<file path="config.mk">
export PLATFORM = asap7
export DESIGN_NAME = icache_direct_flat
export DESIGN_NICKNAME = d
export VERILOG_FILES = /design/src/rtl/icache_direct_if.sv /design/src/rtl/icache_direct.sv /design/src/flat_wrapper.sv
export SDC_FILE = /design/constraint.sdc
export NUM_CORES = 1
export LEC_CHECK = 0
export BUFFER_PORTS_ARGS = -buffer_cell BUFx2_ASAP7_75t_R
export CELL_PAD_IN_SITES_DETAIL_PLACEMENT = 1
export CELL_PAD_IN_SITES_GLOBAL_PLACEMENT = 2
export CORE_MARGIN = 1
export CORE_UTILIZATION = 39
export CORNER = WC
export DETAILED_ROUTE_END_ITERATION = 10
export GPL_ROUTABILITY_DRIVEN = 0
export PLACE_DENSITY = 0.78
export SETUP_SLACK_MARGIN = 10.0
export SLEW_MARGIN = 40
export SYNTH_ARGS = -nofsm -noshare
export SYNTH_HDL_FRONTEND = slang
export SYNTH_SLANG_ARGS = --single-unit
</file>
<file path="constraint.sdc">
# times in ps, capacitances in fF
create_clock -name CLK -period 737 [get_ports CLK]
set_clock_uncertainty 20 [all_clocks]
set_input_delay 73.7 -clock CLK [delete_from_list [all_inputs] [get_ports CLK]]
set_output_delay 73.7 -clock CLK [all_outputs]
set_load 2 [all_outputs]
</file>
<file path="src/rtl/icache_direct_if.sv">
// Fetch-side and memory-side signals of the direct-mapped instruction cache.
// slave: the cache itself; master: the request unit plus memory controller.
interface icache_direct_if;
  logic        imemREN;
  logic [31:0] imemaddr;
  logic        ihit;
  logic [31:0] imemload;
  logic        iREN;
  logic [31:0] iaddr;
  logic        iwait;
  logic [31:0] iload;

  modport slave (
    input  imemREN, imemaddr, iwait, iload,
    output ihit, imemload, iREN, iaddr
  );

  modport master (
    output imemREN, imemaddr, iwait, iload,
    input  ihit, imemload, iREN, iaddr
  );
endinterface

</file>
<file path="src/rtl/icache_direct.sv">
// Direct-mapped read-only instruction cache with single-word fills.
// Hits are served combinationally; a miss latches the word address and
// runs one iREN/iwait read, then the request hits on a later cycle.
// Optional feature: define ICACHE_STATS_EN to add hit_count/miss_count.
module icache_direct #(
  parameter int unsigned SETS = 16
) (
  input logic             CLK,
  input logic             nRST,
  icache_direct_if.slave  bus
`ifdef ICACHE_STATS_EN
  ,
  output logic [31:0]     hit_count,
  output logic [31:0]     miss_count
`endif
);

  localparam int unsigned IDX_W = $clog2(SETS);
  localparam int unsigned TAG_W = 30 - IDX_W;

  typedef enum logic {StIdle, StFetch} state_e;

  state_e             state_q, state_d;
  logic [31:0]        fill_addr_q, fill_addr_d;
  logic               valid_q [SETS];
  logic [TAG_W-1:0]   tag_q   [SETS];
  logic [31:0]        data_q  [SETS];

  logic [IDX_W-1:0]   req_idx, fill_idx;
  logic [TAG_W-1:0]   req_tag, fill_tag;
  logic               hit;
  logic               miss;
  logic               fill_we;

  assign req_idx  = bus.imemaddr[IDX_W+1:2];
  assign req_tag  = bus.imemaddr[31:IDX_W+2];
  assign fill_idx = fill_addr_q[IDX_W+1:2];
  assign fill_tag = fill_addr_q[31:IDX_W+2];

  // Lookup only counts as a hit while idle; fills never forward data early.
  assign hit  = (state_q == StIdle) && bus.imemREN && valid_q[req_idx] &&
                (tag_q[req_idx] == req_tag);
  assign miss = (state_q == StIdle) && bus.imemREN && !hit;

  // State and latched fill address.
  always_ff @(posedge CLK or negedge nRST) begin
    if (!nRST) begin
      state_q     <= StIdle;
      fill_addr_q <= '0;
    end else begin
      state_q     <= state_d;
      fill_addr_q <= fill_addr_d;
    end
  end

  // Next-state and outputs; the fill uses only fill_addr, never the live request.
  always_comb begin
    state_d      = state_q;
    fill_addr_d  = fill_addr_q;
    fill_we      = 1'b0;
    bus.ihit     = 1'b0;
    bus.imemload = '0;
    bus.iREN     = 1'b0;
    bus.iaddr    = '0;
    unique case (state_q)
      StIdle: begin
        if (hit) begin
          bus.ihit     = 1'b1;
          bus.imemload = data_q[req_idx];
        end else if (miss) begin
          fill_addr_d = {bus.imemaddr[31:2], 2'b00};
          state_d     = StFetch;
        end
      end
      StFetch: begin
        bus.iREN  = 1'b1;
        bus.iaddr = fill_addr_q;
        if (!bus.iwait) begin
          fill_we = 1'b1;
          state_d = StIdle;
        end
      end
      default: state_d = StIdle;
    endcase
  end

  // Frame storage; a fill overwrites whatever the frame held.
  always_ff @(posedge CLK or negedge nRST) begin
    if (!nRST) begin
      for (int i = 0; i < int'(SETS); i++) begin
        valid_q[i] <= 1'b0;
        tag_q[i]   <= '0;
        data_q[i]  <= '0;
      end
    end else if (fill_we) begin
      valid_q[fill_idx] <= 1'b1;
      tag_q[fill_idx]   <= fill_tag;
      data_q[fill_idx]  <= bus.iload;
    end
  end

`ifdef ICACHE_STATS_EN
  // Free-running event counters, wrapping at 2^32.
  always_ff @(posedge CLK or negedge nRST) begin
    if (!nRST) begin
      hit_count  <= '0;
      miss_count <= '0;
    end else begin
      if (hit)  hit_count  <= hit_count + 32'd1;
      if (miss) miss_count <= miss_count + 32'd1;
    end
  end
`endif

endmodule

</file>
<file path="src/flat_wrapper.sv">
// flat-port wrapper written by rule: the top's interface ports become plain ports
module icache_direct_flat 
#(
  parameter int unsigned SETS = 16
)
  (CLK, nRST, bus_imemREN, bus_imemaddr, bus_iwait, bus_iload, bus_ihit, bus_imemload, bus_iREN, bus_iaddr);
  icache_direct_if bus_i ();
  input logic CLK;
  input logic nRST;
  input wire logic [$bits(bus_i.imemREN)-1:0] bus_imemREN;
  input wire logic [$bits(bus_i.imemaddr)-1:0] bus_imemaddr;
  input wire logic [$bits(bus_i.iwait)-1:0] bus_iwait;
  input wire logic [$bits(bus_i.iload)-1:0] bus_iload;
  output wire logic [$bits(bus_i.ihit)-1:0] bus_ihit;
  output wire logic [$bits(bus_i.imemload)-1:0] bus_imemload;
  output wire logic [$bits(bus_i.iREN)-1:0] bus_iREN;
  output wire logic [$bits(bus_i.iaddr)-1:0] bus_iaddr;
  assign bus_i.imemREN = bus_imemREN;
  assign bus_i.imemaddr = bus_imemaddr;
  assign bus_i.iwait = bus_iwait;
  assign bus_i.iload = bus_iload;
  assign bus_ihit = bus_i.ihit;
  assign bus_imemload = bus_i.imemload;
  assign bus_iREN = bus_i.iREN;
  assign bus_iaddr = bus_i.iaddr;
  icache_direct #(.SETS(SETS)) u_core (.CLK(CLK), .nRST(nRST), .bus(bus_i));
endmodule
</file>
After elaboration in Yosys (flattened, before gate mapping):

Cells that the tools add are included.

* $lt $le $gt $ge: 3
* equal/unequal tests: 1
* mux-type cells: 29
* bitwise operators: 5
* reductions and logical operators: 7

Operator list (count)
* $bwmux 512: 1
* $bwmux 416: 1
* $mux 32: 6
* $bmux 32 s4: 1
* $demux 32 s4: 1
* $bmux 26 s4: 1
* $demux 26 s4: 1
* $mux 26: 3
* $eq 26x26->1: 1
* $or 16x16->16: 1
* $mux 1: 11
* $ge 5x5->1 const B: 2
* $not 4->5: 2
* $logic_and 1x1->1: 5
* $lt 5x1->1 const B: 1
* $bmux 1 s4: 1
* $demux 1 s4: 1
* $reduce_and 3->1: 1
* $not 1->1: 2
* $pmux 1 s2: 1
* $logic_not 1->1: 1

* flip-flop bits (word level): 975
* bits of input ports: 68
* output and inout bits: 66
* word-level logic and storage cells: 95

Logic depth before layout (Yosys ltp):

Gate-level depths: netlist (run 1).

* word-level depth: 11
* gate-level depth with buffers: 14
* depth with buffers taken out: 10

Worst setup path after synthesis (run 1):

OpenSTA, ideal clock, no wires.

* kind: input to output
* start: input bus_imemaddr[4]
* end: output bus_imemload[20]
* data arrival time: 644.4 ps
* required time: 643.3 ps
* path slack: -1.1 ps
* cell stages on the path: 13
* buffers on the path: 5
* path through: BUFx3 > BUFx4f > BUFx3 > OA211x2 > AO21x1 > OA211x2 > OR3x1 > AOI22x1 > AND5x1 > AND5x2 > BUFx3 > BUFx6f > OA21x2

* word-level cells in the longest chain between the ends: 8
* elaborated cells on any way between the ends: 15
* classes of those cells: eq/ne: 1; mux: 11; bitwise: 1; reduce/logical: 2

RTL lines
* start: declaration: RTL line flat_wrapper.sv:11 `input wire logic [$bits(bus_i.imemaddr)-1:0] bus_imemaddr;`
* $not 4->5 (implied by the code) *: RTL line icache_direct.sv:41, icache_direct.sv:42, icache_direct.sv:69
* $bmux 26 s4 / $bmux 1 s4 (equally long branches): RTL line icache_direct.sv:42, icache_direct.sv:41
* $mux 26 (implied by the code) / $mux 1 (equally long branches) (2 in series): RTL line icache_direct.sv:42, icache_direct.sv:41
* $eq 26x26->1 / $logic_and 1x1->1 (equally long branches): RTL line icache_direct.sv:42, icache_direct.sv:41
* $logic_and 1x1->1: RTL line icache_direct.sv:41 `assign hit = (state_q == StIdle) && bus.imemREN && valid_q[req_idx] &&`
* $mux 32 *: RTL line icache_direct.sv:67 `if (hit) begin`
* $mux 32 *: RTL line icache_direct.sv:65 `unique case (state_q)`
* end: declaration: RTL line flat_wrapper.sv:15 `output wire logic [$bits(bus_i.imemload)-1:0] bus_imemload;`

Mark *: on every way between the ends. The rest lies on a longest branch, timed or not. The select of a mux whose other input is x is not followed.

Final worst setup path (run 1):

* start: register u_core.tag_q[328] (netlist name)
* end: output bus_imemload[17]

* word-level cells in the longest chain between the ends: 7

RTL lines
* start: declaration: RTL line icache_direct.sv:26 `logic [TAG_W-1:0] tag_q [SETS];`
* start signal: indexed assignment: RTL line icache_direct.sv:97 `tag_q[fill_idx] <= fill_tag;`
* $bmux 26 s4: RTL line icache_direct.sv:42 `(tag_q[req_idx] == req_tag);`
* $mux 26 (implied by the code) (2 in series): RTL line icache_direct.sv:42
* $eq 26x26->1: RTL line icache_direct.sv:42
* $logic_and 1x1->1: RTL line icache_direct.sv:41
* $mux 32: RTL line icache_direct.sv:67
* $mux 32: RTL line icache_direct.sv:65

No other way between the ends. The select of a mux whose other input is x is not followed.

==> flow_summary.ini, run 1 <==
[pwr]
power.share.switching_pct = 29.9
pwr-share-seq_pct = 45.4
p_int_mw = 3.74
leakagePower_nw = 8660
vdd_drop_max_mv = 2.69
comb_power_share_pct = 32.5
power_density_nw_per_um2 = 6130
total_power_mw = 5.34
switchingPower_mw = 1.60
pwr-share-clk_pct = 22.1

[final_layout]
syn_to_final_growth_pct = 15.3
final_cell_mix = 975 x DFFASRHQNx1, 975 x TIEHIx1, 819 x AO21x1
finalNonFillerCells = 6975
diodes = 0
nets = 6590
drive_gt1_share_pct = 25.6
final_util_pct = 45.3

[worst_setup_path]
worstSetupStartpointType = register
reg2reg_to = u_core.fill_addr_q[31]
arrival_ps = 759
cp-startpoint = u_core.tag_q[328]
worst-path-max-fanout = 8
path_cells = NAND2x1 -> OA211x2 -> OR5x1 -> NAND2x1 -> OR5x1 -> AND4x1 -> AND5x2 -> AND5x2 -> BUFx6f -> BUFx12f -> OA21x2 -> BUFx6f
r2r-start = u_core.tag_q[327]
slowest_delay_ps = 94
cp-endpoint = bus_imemload[17]
r2r_cells = 14
worstPathRequired_ps = 643
endpoint_kind = output port
criticalPathCategory = reg -> out
r2r_slack_ps = -41
cp_slowest_cell = DFFASRHQNx1

[drt]
finalWirelength_um = 22800
post-route-drc-count = 0
m2Wirelength_um = 8630
ant_nets = 0
firstDrtPassIters = 5
m4WireLength_um = 2100
wl_m3_um = 11700
routedWlPerCell_um = 3.26
drtIter0Drc = 1474
avgViaCountPerCell = 8.23
vias = 57400

[synthesis]
yosys_warnings = 1
synth_seq_cells = 975
syn_inst = 5366
synthSimpleGateAreaFrac_pct = 18.6
syn_area_um2 = 755
synthAdderAreaFrac_pct = 0
synth_comb_area_leader = compound AO/OA/AOI/OAI gates
synth_compound_area_share_pct = 24.4
synth-xor-area-share_pct = 0.425
syn_avg_cell_area_um2 = 0.141
synth.yosys.seq_area_share_pct = 48.9
ys_types = 39

[timing]
worst_slew_pin_slew_ps = 190
fin_crit_sh_pct = 116
finalWorstSetupSlack_ps = -116
setup_tns_ps = -4789
slew_viol_final = 0
relSlewSlack_pct = 40.7
final.min_clock_period_ps = 853
hold_violations = 0
setup_violations = 64
fmax_mhz = 1170
rsz0062_at_grt = true

[global_route]
grt_max_degree = 87
grt_pass1_wl_um = 32800
grt_pass1_vias = 50600
grt-ovfl-total = 0
grt_usage_pct = 12.6

[hold_path]
hold_path.class = in -> reg

[status]
status = complete, but fails checks
violations = negative setup slack

[clock_network]
cts_tree = built
clk_pin_slew_ps = 26
numCtsBuffers = 58
cts-htree-levels = 2
cts-root-buf = BUFx16f
clkSinkCount = 975
clockBufferDepth = 3
worstSkewPairLatency_ps = 137

[die]
die_h_um = 46.0
dieArea_um2 = 2120
die_w_um = 46.0
core_area_um2 = 1920
ios = 134
fp-row-count = 162
start_util_pct = 39.3

[place]
preCtsSetupSlack_ps = -92.9
io_buffers = 129
place_hpwl_um = 14400
post-place-cells = 6708

[run]
cap_violations = 0
==> cells in the mapped netlist <==
cell type	n	share of area, %
DFFASRHQNx1	975	49
AO21x1	819	9.5
NAND2x1	576	6.7
BUFx2	496	4.8
INVx1	446	2.6
OA211x2	404	6.2
NOR2x1	380	4.4
AND3x1	353	4.1
OA21x2	351	4.7
AOI21x1	152	2.3
OR3x1	129	1.5
AND2x2	117	1.4
OAI21x1	33	0.51
BUFx3	17	0.20
XNOR2x2	16	0.34
OR2x2	12	0.14
OR4x1	11	0.15
AO32x1	9	0.14
AND4x1	8	0.11
AO22x1	8	0.14
AO221x1	7	0.14
AO211x2	6	0.19
AO31x2	4	0.12
AO33x2	4	0.077
OAI22x1	4	0.077
OR5x1	4	0.062
XOR2x2	4	0.085
AOI211x1	3	0.070
BUFx4f	3	0.046
OA22x2	3	0.058
AND5x1	2	0.031
AOI22x1	2	0.039
BUFx6f	2	0.039
AND5x2	1	0.039
INVx2	1	0.0077
NOR3x1	1	0.021
OA222x2	1	0.023
TIEHIx1	1	0.0058
TIELOx1	1	0.0058
==> logic make-up (layout without fill, tap and decap cells) <==
group	Yosys count	after routing
AOI/OAI and AO/OA	1810	1810
and+or+nand+nor	1594	1594
DFF	975	975
buffers and inverters	965	1193
xor gates and xnor gates	20	20
other	2	977
==> registers in the layout, indices dropped and copies added (netlist names) <==
signal	flops
u_core.tag_q	416
u_core.fill_addr_q	30
u_core.state_q	1
u_core.valid_q	16
u_core.data_q	512
==> repair_timing <==
item	in CTS	in global routing
pin swaps	4	14
hold buffers	103	0
endpoints found under the hold margin	598	0
setup buffers	14	3
setup endpoints to repair	42	64
gates cloned	2	0
==> critical path: cells and delay by family, from the launching register on <==
| family | cells | cell delay [ps] |
|---|---|---|
| AO/OA/AOI/OAI | 2 | 90 |
| flip-flops | 1 | 94 |
| AND/OR/NAND/NOR | 7 | 331 |
| buffers and inverters | 3 | 96 |
==> power groups by stage <==
stage | clock network [mW] | registers [mW] | logic, mW
after floorplan | 0 | 2.40 | 1.45
after global placement | 0 | 2.45 | 1.65
after detailed placement | 0 | 2.45 | 1.69
after CTS | 1.19 | 2.42 | 1.71
after global routing | 1.23 | 2.46 | 1.82
final | 1.18 | 2.42 | 1.74
==> routing by layer <==
| layer | part of all wire (%) | vias up | global-route usage, % |
|---|---|---|---|
| M7 | 0.013 | - | 0 |
| M6 | 0 | 2 | 0 |
| M5 | 1.6 | 2 | 1.46 |
| M4 | 9.2 | 272 | 1.79 |
| M3 | 51 | 3533 | 27.3 |
| M2 | 38 | 34300 | 30.7 |
| M1 | - | 19300 | - |
==> through the flow <==
| stage | instance area (um^2) | hold slack [ps] |
|---|---|---|
| floorplan | 798 | 25.5 |
| global placement | 812 | 61.6 |
| detailed placement | 820 | 63.5 |
| CTS | 864 | 0.0152 |
| global route | 871 | 3.24 |
| finish | 871 | 8.80 |
==> how the worst min path moves through the flow <==
stage | startpoint | slack, ps | depth (start not counted) | end
final | bus_iload[17] | 9 | 3 | u_core.data_q[209]
after detailed placement | u_core.tag_q[375] | 64 | 1 | u_core.tag_q[375]
after global routing | bus_iload[17] | 3 | 3 | u_core.data_q[209]
after floorplan | nRST | 25 | 0 | u_core.data_q[0]
after CTS | bus_iload[5] | 0.02 | 3 | u_core.data_q[37]
after global placement | u_core.fill_addr_q[27] | 62 | 1 | u_core.fill_addr_q[27]
==> layout make-up <==
type | instances | area, um^2
Clock buffer | 88 | 29.7
Clock inverter | 19 | 1.98
Fill cell | 12000 | 1050
Inverter | 447 | 19.9
Multi-Input combinational cell | 3424 | 328
Sequential cell | 975 | 370
Tap cell | 406 | 11.8
Tie cell | 977 | 42.7
Timing Repair Buffer | 639 | 67.1
No activity file was read; power rests on OpenSTA's default activity.
==> run 2: changes to the inputs <==
--- a/config.mk
+++ b/config.mk
@@ -15,6 +15,7 @@
 export GPL_ROUTABILITY_DRIVEN = 0
 export PLACE_DENSITY = 0.78
 export SETUP_SLACK_MARGIN = 10.0
+export SKIP_LAST_GASP = 1
 export SLEW_MARGIN = 40
 export SYNTH_ARGS = -nofsm -noshare
 export SYNTH_HDL_FRONTEND = slang
==> run 2 against run 1 <==
  * The run still ends with negative setup slack unresolved
  * Wire length about the same
  * Fmax increased by 0.31%
  * Utilization unchanged
  * Sequential share of layout area unchanged
  * Die area unchanged
  * Total power about the same
  * Cell area unchanged
  * Global-route usage about the same
  * First-iteration DRC count increased by 4.0%
  * Setup slack improved by 2.6 ps
  * Critical endpoint is now bus_imemload[20]
==> flow_summary.ini, run 2 (same netlist as run 1, synthesis figures left out) <==
[status]
status = complete, but fails checks
violations = negative setup slack

[global_route]
grt-ovfl-total = 0
grt_usage_pct = 12.6
grt_pass1_wl_um = 32800
grt_max_degree = 87
grt_pass1_vias = 50600

[clock_network]
clk_pin_slew_ps = 25
cts-root-buf = BUFx16f
cts-htree-levels = 2
clkSinkCount = 975
cts_tree = built
clockBufferDepth = 3
numCtsBuffers = 58
worstSkewPairLatency_ps = 137

[hold_path]
hold_path.class = in -> reg

[die]
die_h_um = 46.0
core_area_um2 = 1920
start_util_pct = 39.3
dieArea_um2 = 2120
die_w_um = 46.0
ios = 134
fp-row-count = 162

[pwr]
switchingPower_mw = 1.60
leakagePower_nw = 8660
p_int_mw = 3.74
vdd_drop_max_mv = 2.69
comb_power_share_pct = 32.5
power.share.switching_pct = 29.9
pwr-share-clk_pct = 22.1
power_density_nw_per_um2 = 6130
pwr-share-seq_pct = 45.4

[timing]
relSlewSlack_pct = 40.2
setup_tns_ps = -4672
setup_violations = 64
worst_slew_pin_slew_ps = 191
fin_crit_sh_pct = 115
finalWorstSetupSlack_ps = -113
hold_violations = 0
slew_viol_final = 0
final.min_clock_period_ps = 850
fmax_mhz = 1180
rsz0062_at_grt = true
hold-worst-slack_ps = 10.5

[final_layout]
final_cell_mix = 975 x DFFASRHQNx1, 975 x TIEHIx1, 819 x AO21x1
drive_gt1_share_pct = 25.6
reg_top3 = u_core.data_q: 512 flops, u_core.tag_q: 416 flops, u_core.fill_addr_q: 30 flops
finalNonFillerCells = 6975
largest_reg_flops = 512
diodes = 0
nets = 6590
syn_to_final_growth_pct = 15.3
regMostFlops = u_core.data_q
fin_area_um2 = 871

[worst_setup_path]
criticalPathCategory = reg -> out
worstPathRequired_ps = 643
worst-path-max-fanout = 11
arrival_ps = 756
worstSetupStartpointType = register
endpoint_kind = output port

[drt]
avgViaCountPerCell = 8.24
drtIter0Drc = 1533
finalWirelength_um = 22800
post-route-drc-count = 0
wl_m3_um = 11700
firstDrtPassIters = 4
m4WireLength_um = 2100
ant_nets = 0
vias = 57500
m2Wirelength_um = 8630
routedWlPerCell_um = 3.26

[place]
post-place-cells = 6708
preCtsSetupSlack_ps = -92.9
place_area_um2 = 820
place_hpwl_um = 14400
io_buffers = 129

[run]
cap_violations = 0
[run 2: cell counts in the layout (fill, tap and decap cells not counted)]
No cell type changed its count.
[run 2: routing by layer]
layer / share of wire [%] / track usage, % / vias to the layer above
M7: 0.013 / 0 / -
M6: 0 / 0 / 2
M5: 1.6 / 1.46 / 2
M4: 9.2 / 1.79 / 254
M3: 51 / 27.3 / 3453
M2: 38 / 30.7 / 34400
M1: - / - / 19300
[run 2: worst max-delay path: stages, from the launching register on]
cell	delay [ps]
DFFASRHQNx1	94
NAND2x1	17
OA211x2	56
OR5x1	77
NAND2x1	22
OR5x1	40
AND4x1	55
AND5x2	62
AND5x2	59
BUFx3	36
BUFx12f	26
OA21x2	37
BUFx2	30
[run 2: timing repair]
| action | in CTS | in global routing |
|---|---|---|
| gates cloned | 2 | 0 |
| hold buffers | 103 | 0 |
| setup buffers | 14 | 3 |
| hold endpoints to repair | 598 | 0 |
| pin swaps | 4 | 14 |
| setup endpoints to repair | 42 | 64 |
[run 2: area by class of cell]
cell class | instances | area, um^2
well taps | 406 | 11.8
flip-flops and latches | 975 | 370
tie cells | 977 | 42.7
repair buffers | 639 | 67.1
fillers | 12000 | 1050
clock buffers | 88 | 29.7
inverters | 447 | 19.9
clock inverters | 19 | 1.98
multi-input cells | 3424 | 328
[run 2: path summary, 6_finish.rpt]
kind,startpoint,end,slack [ps],depth (start not counted)
min in group asynchronous,nRST,u_core.data_q[71],17,4
worst min-delay path,bus_iload[17],u_core.data_q[209],11,3
worst max-delay path,u_core.tag_q[328],bus_imemload[20],-113,12
worst min register to register,u_core.tag_q[14],u_core.tag_q[14],62,1
max in group asynchronous,nRST,u_core.tag_q[18],465,5
worst max register to register,u_core.tag_q[328],u_core.fill_addr_q[14],-38,14
[run 2: metrics by stage]
step                      util (%)  power, mW
after global routing          45.3       5.50
after detailed placement      42.7       4.14
final                         45.3       5.34
after global placement        42.2       4.09
after CTS                     44.9       5.33
after floorplan                  -       3.85
[run 2: power by group through the flow]
stage	clock network, mW	registers [mW]	logic (mW)
3_5_place_dp	0	2.45	1.69
6_report	1.18	2.42	1.74
4_1_cts	1.19	2.42	1.71
5_1_grt	1.23	2.46	1.82
2_1_floorplan	0	2.40	1.45
3_3_place_gp	0	2.45	1.65
==> run 3: changes to the inputs <==
--- a/config.mk
+++ b/config.mk
@@ -9,11 +9,11 @@
 export CELL_PAD_IN_SITES_DETAIL_PLACEMENT = 1
 export CELL_PAD_IN_SITES_GLOBAL_PLACEMENT = 2
 export CORE_MARGIN = 1
-export CORE_UTILIZATION = 39
+export CORE_UTILIZATION = 44
 export CORNER = WC
 export DETAILED_ROUTE_END_ITERATION = 10
 export GPL_ROUTABILITY_DRIVEN = 0
-export PLACE_DENSITY = 0.78
+export PLACE_DENSITY = 0.83
 export SETUP_SLACK_MARGIN = 10.0
 export SKIP_LAST_GASP = 1
 export SLEW_MARGIN = 40
==> constraint.sdc (replaced) <==
# times in ps, capacitances in fF
create_clock -name CLK -period 940 [get_ports CLK]
set_clock_uncertainty 20 [all_clocks]
set_input_delay 94 -clock CLK [delete_from_list [all_inputs] [get_ports CLK]]
set_output_delay 94 -clock CLK [all_outputs]
set_load 2 [all_outputs]
==> run 3 against run 2 <==
  * The run now ends clean
  * Die area is 11% lower
  * Sequential share of layout area is 0.17 points higher
  * Count of clock-buffer cells in the layout is 1 higher
  * Critical path type unchanged
==> flow_summary.ini, run 3 (same netlist as run 1, synthesis figures left out) <==
[die]
fp-row-count = 153
dieArea_um2 = 1890
ios = 134
core_area_um2 = 1710
start_util_pct = 44.2
die_w_um = 43.4
die_h_um = 43.4

[worst_setup_path]
worstPathRequired_ps = 826
cp_num_buf_inv = 3
crit_family = simple AND/OR/NAND/NOR gates
r2r-start = u_core.tag_q[327]
reg2reg_to = u_core.state_q
r2r_slack_ps = 111
worst-path-max-fanout = 5
worstSetupStartpointType = register
endpoint_kind = output port
path_depth = 12
cp-startpoint = u_core.tag_q[327]
cp-endpoint = bus_imemload[28]
path_cells = NAND2x1 -> OA211x2 -> OR3x1 -> OA211x2 -> OR3x1 -> AOI22x1 -> AND5x1 -> AND5x2 -> BUFx6f -> BUFx12f -> OA21x2 -> BUFx6f
slowest_delay_ps = 94
arrival_ps = 803
cp_slowest_cell = DFFASRHQNx1
r2r_cells = 15
criticalPathCategory = reg -> out

[clock_network]
cts-htree-levels = 2
clockBufferDepth = 3
numCtsBuffers = 58
clk_pin_slew_ps = 25
cts-root-buf = BUFx8
worstSkewPairLatency_ps = 167
cts_tree = built
clkSinkCount = 975

[status]
status = finished clean

[place]
place_area_um2 = 812
place_hpwl_um = 13200
io_buffers = 129
post-place-cells = 6590

[timing]
fmax_mhz = 1090
final.min_clock_period_ps = 917
relSlewSlack_pct = 37.0
slew_viol_final = 0
setup_tns_ps = 0
hold_violations = 0
fin_crit_sh_pct = 97.6
rsz0062_at_grt = true
hold-worst-slack_ps = 12.7
setup_violations = 0
worst_slew_pin_slew_ps = 202

[final_layout]
reg_top3 = u_core.data_q: 512 flops, u_core.tag_q: 416 flops, u_core.fill_addr_q: 30 flops
regMostFlops = u_core.data_q
largest_reg_flops = 512
syn_to_final_growth_pct = 14.9
finalNonFillerCells = 6921
final_cell_mix = 975 x DFFASRHQNx1, 975 x TIEHIx1, 819 x AO21x1
n_fill_cell = 11300
drive_gt1_share_pct = 25.2
diodes = 0
fin_area_um2 = 867
nets = 6562

[global_route]
grt_pass1_wl_um = 31800
grt_usage_pct = 13.5
grt-ovfl-total = 0
grt_max_degree = 87
grt_pass1_vias = 50600

[drt]
post-route-drc-count = 0
avgViaCountPerCell = 8.28
m2Wirelength_um = 8030
finalWirelength_um = 22000
ant_nets = 0
vias = 57300
wl_m3_um = 11300
drtIter0Drc = 1268
firstDrtPassIters = 5
m4WireLength_um = 2430
routedWlPerCell_um = 3.18

[pwr]
power_density_nw_per_um2 = 4630
vdd_drop_max_mv = 2.12
leakagePower_nw = 8750

[run]
cap_violations = 0

[hold_path]
hold_path.class = in -> reg
[run 3: cell count changes in the layout (fill, tap and decap cells not counted), sizes merged]
cell,delta
BUF,-27
INV,-7
CKINVDC,+3
[run 3: worst min-delay path by stage]
stage,startpoint,endpoint,depth (start not counted)
after floorplan,nRST,u_core.data_q[0],0
after global placement,u_core.tag_q[6],u_core.tag_q[6],1
after detailed placement,u_core.tag_q[14],u_core.tag_q[14],1
after CTS,bus_imemaddr[19],u_core.fill_addr_q[19],4
after global routing,bus_imemaddr[29],u_core.fill_addr_q[29],4
final,bus_imemaddr[19],u_core.fill_addr_q[19],4
[run 3: through the flow]
step	util [%]	total power, mW	setup WS, ps
2_1_floorplan	-	3.02	161
3_3_place_gp	46.7	3.18	27.4
3_5_place_dp	47.5	3.22	21.5
4_1_cts	49.6	3.99	5.46
5_1_grt	50.8	4.14	1.85
6_report	50.8	4.02	22.6
[run 3: tightest hold or removal path: stages]
cell    delay, ps
BUFx2          23
BUFx2          34
OR3x1          42
OA21x2         25
[run 3: layout make-up]
type | count | area (um^2) | share of cell area, %
Sequential cell | 975 | 370 | 42.6
Multi-Input combinational cell | 3424 | 328 | 37.8
Timing Repair Buffer | 611 | 71.3 | 8.22
Tie cell | 977 | 42.7 | 4.93
Clock buffer | 89 | 22.6 | 2.61
Inverter | 447 | 19.8 | 2.28
Tap cell | 383 | 11.2 | 1.29
Clock inverter | 15 | 2.30 | 0.266
[run 3: layer usage]
metal	vias up	GRT usage, %	part of all wire (%)
M1	19300	-	-
M2	33800	33.2	36
M3	3922	29.2	51
M4	268	2.13	11
M5	7	1.31	1.4
M6	0	0	0.023
M7	-	0	0
[run 3: power by group]
part	total, mW	internal (mW)	switching, mW
Clock	0.760	0.403	0.356
Sequential	1.90	1.62	0.271
Combinational	1.36	0.749	0.607
Total	4.02	2.78	1.23
[run 3: timing repair]
action | 4_1_cts | 5_1_grt
gates cloned | 0 | 3
setup endpoints to repair | 31 | 32
setup buffers | 4 | 11
hold endpoints to repair | 583 | 0
hold buffers | 138 | 0
pin swaps | 0 | 8
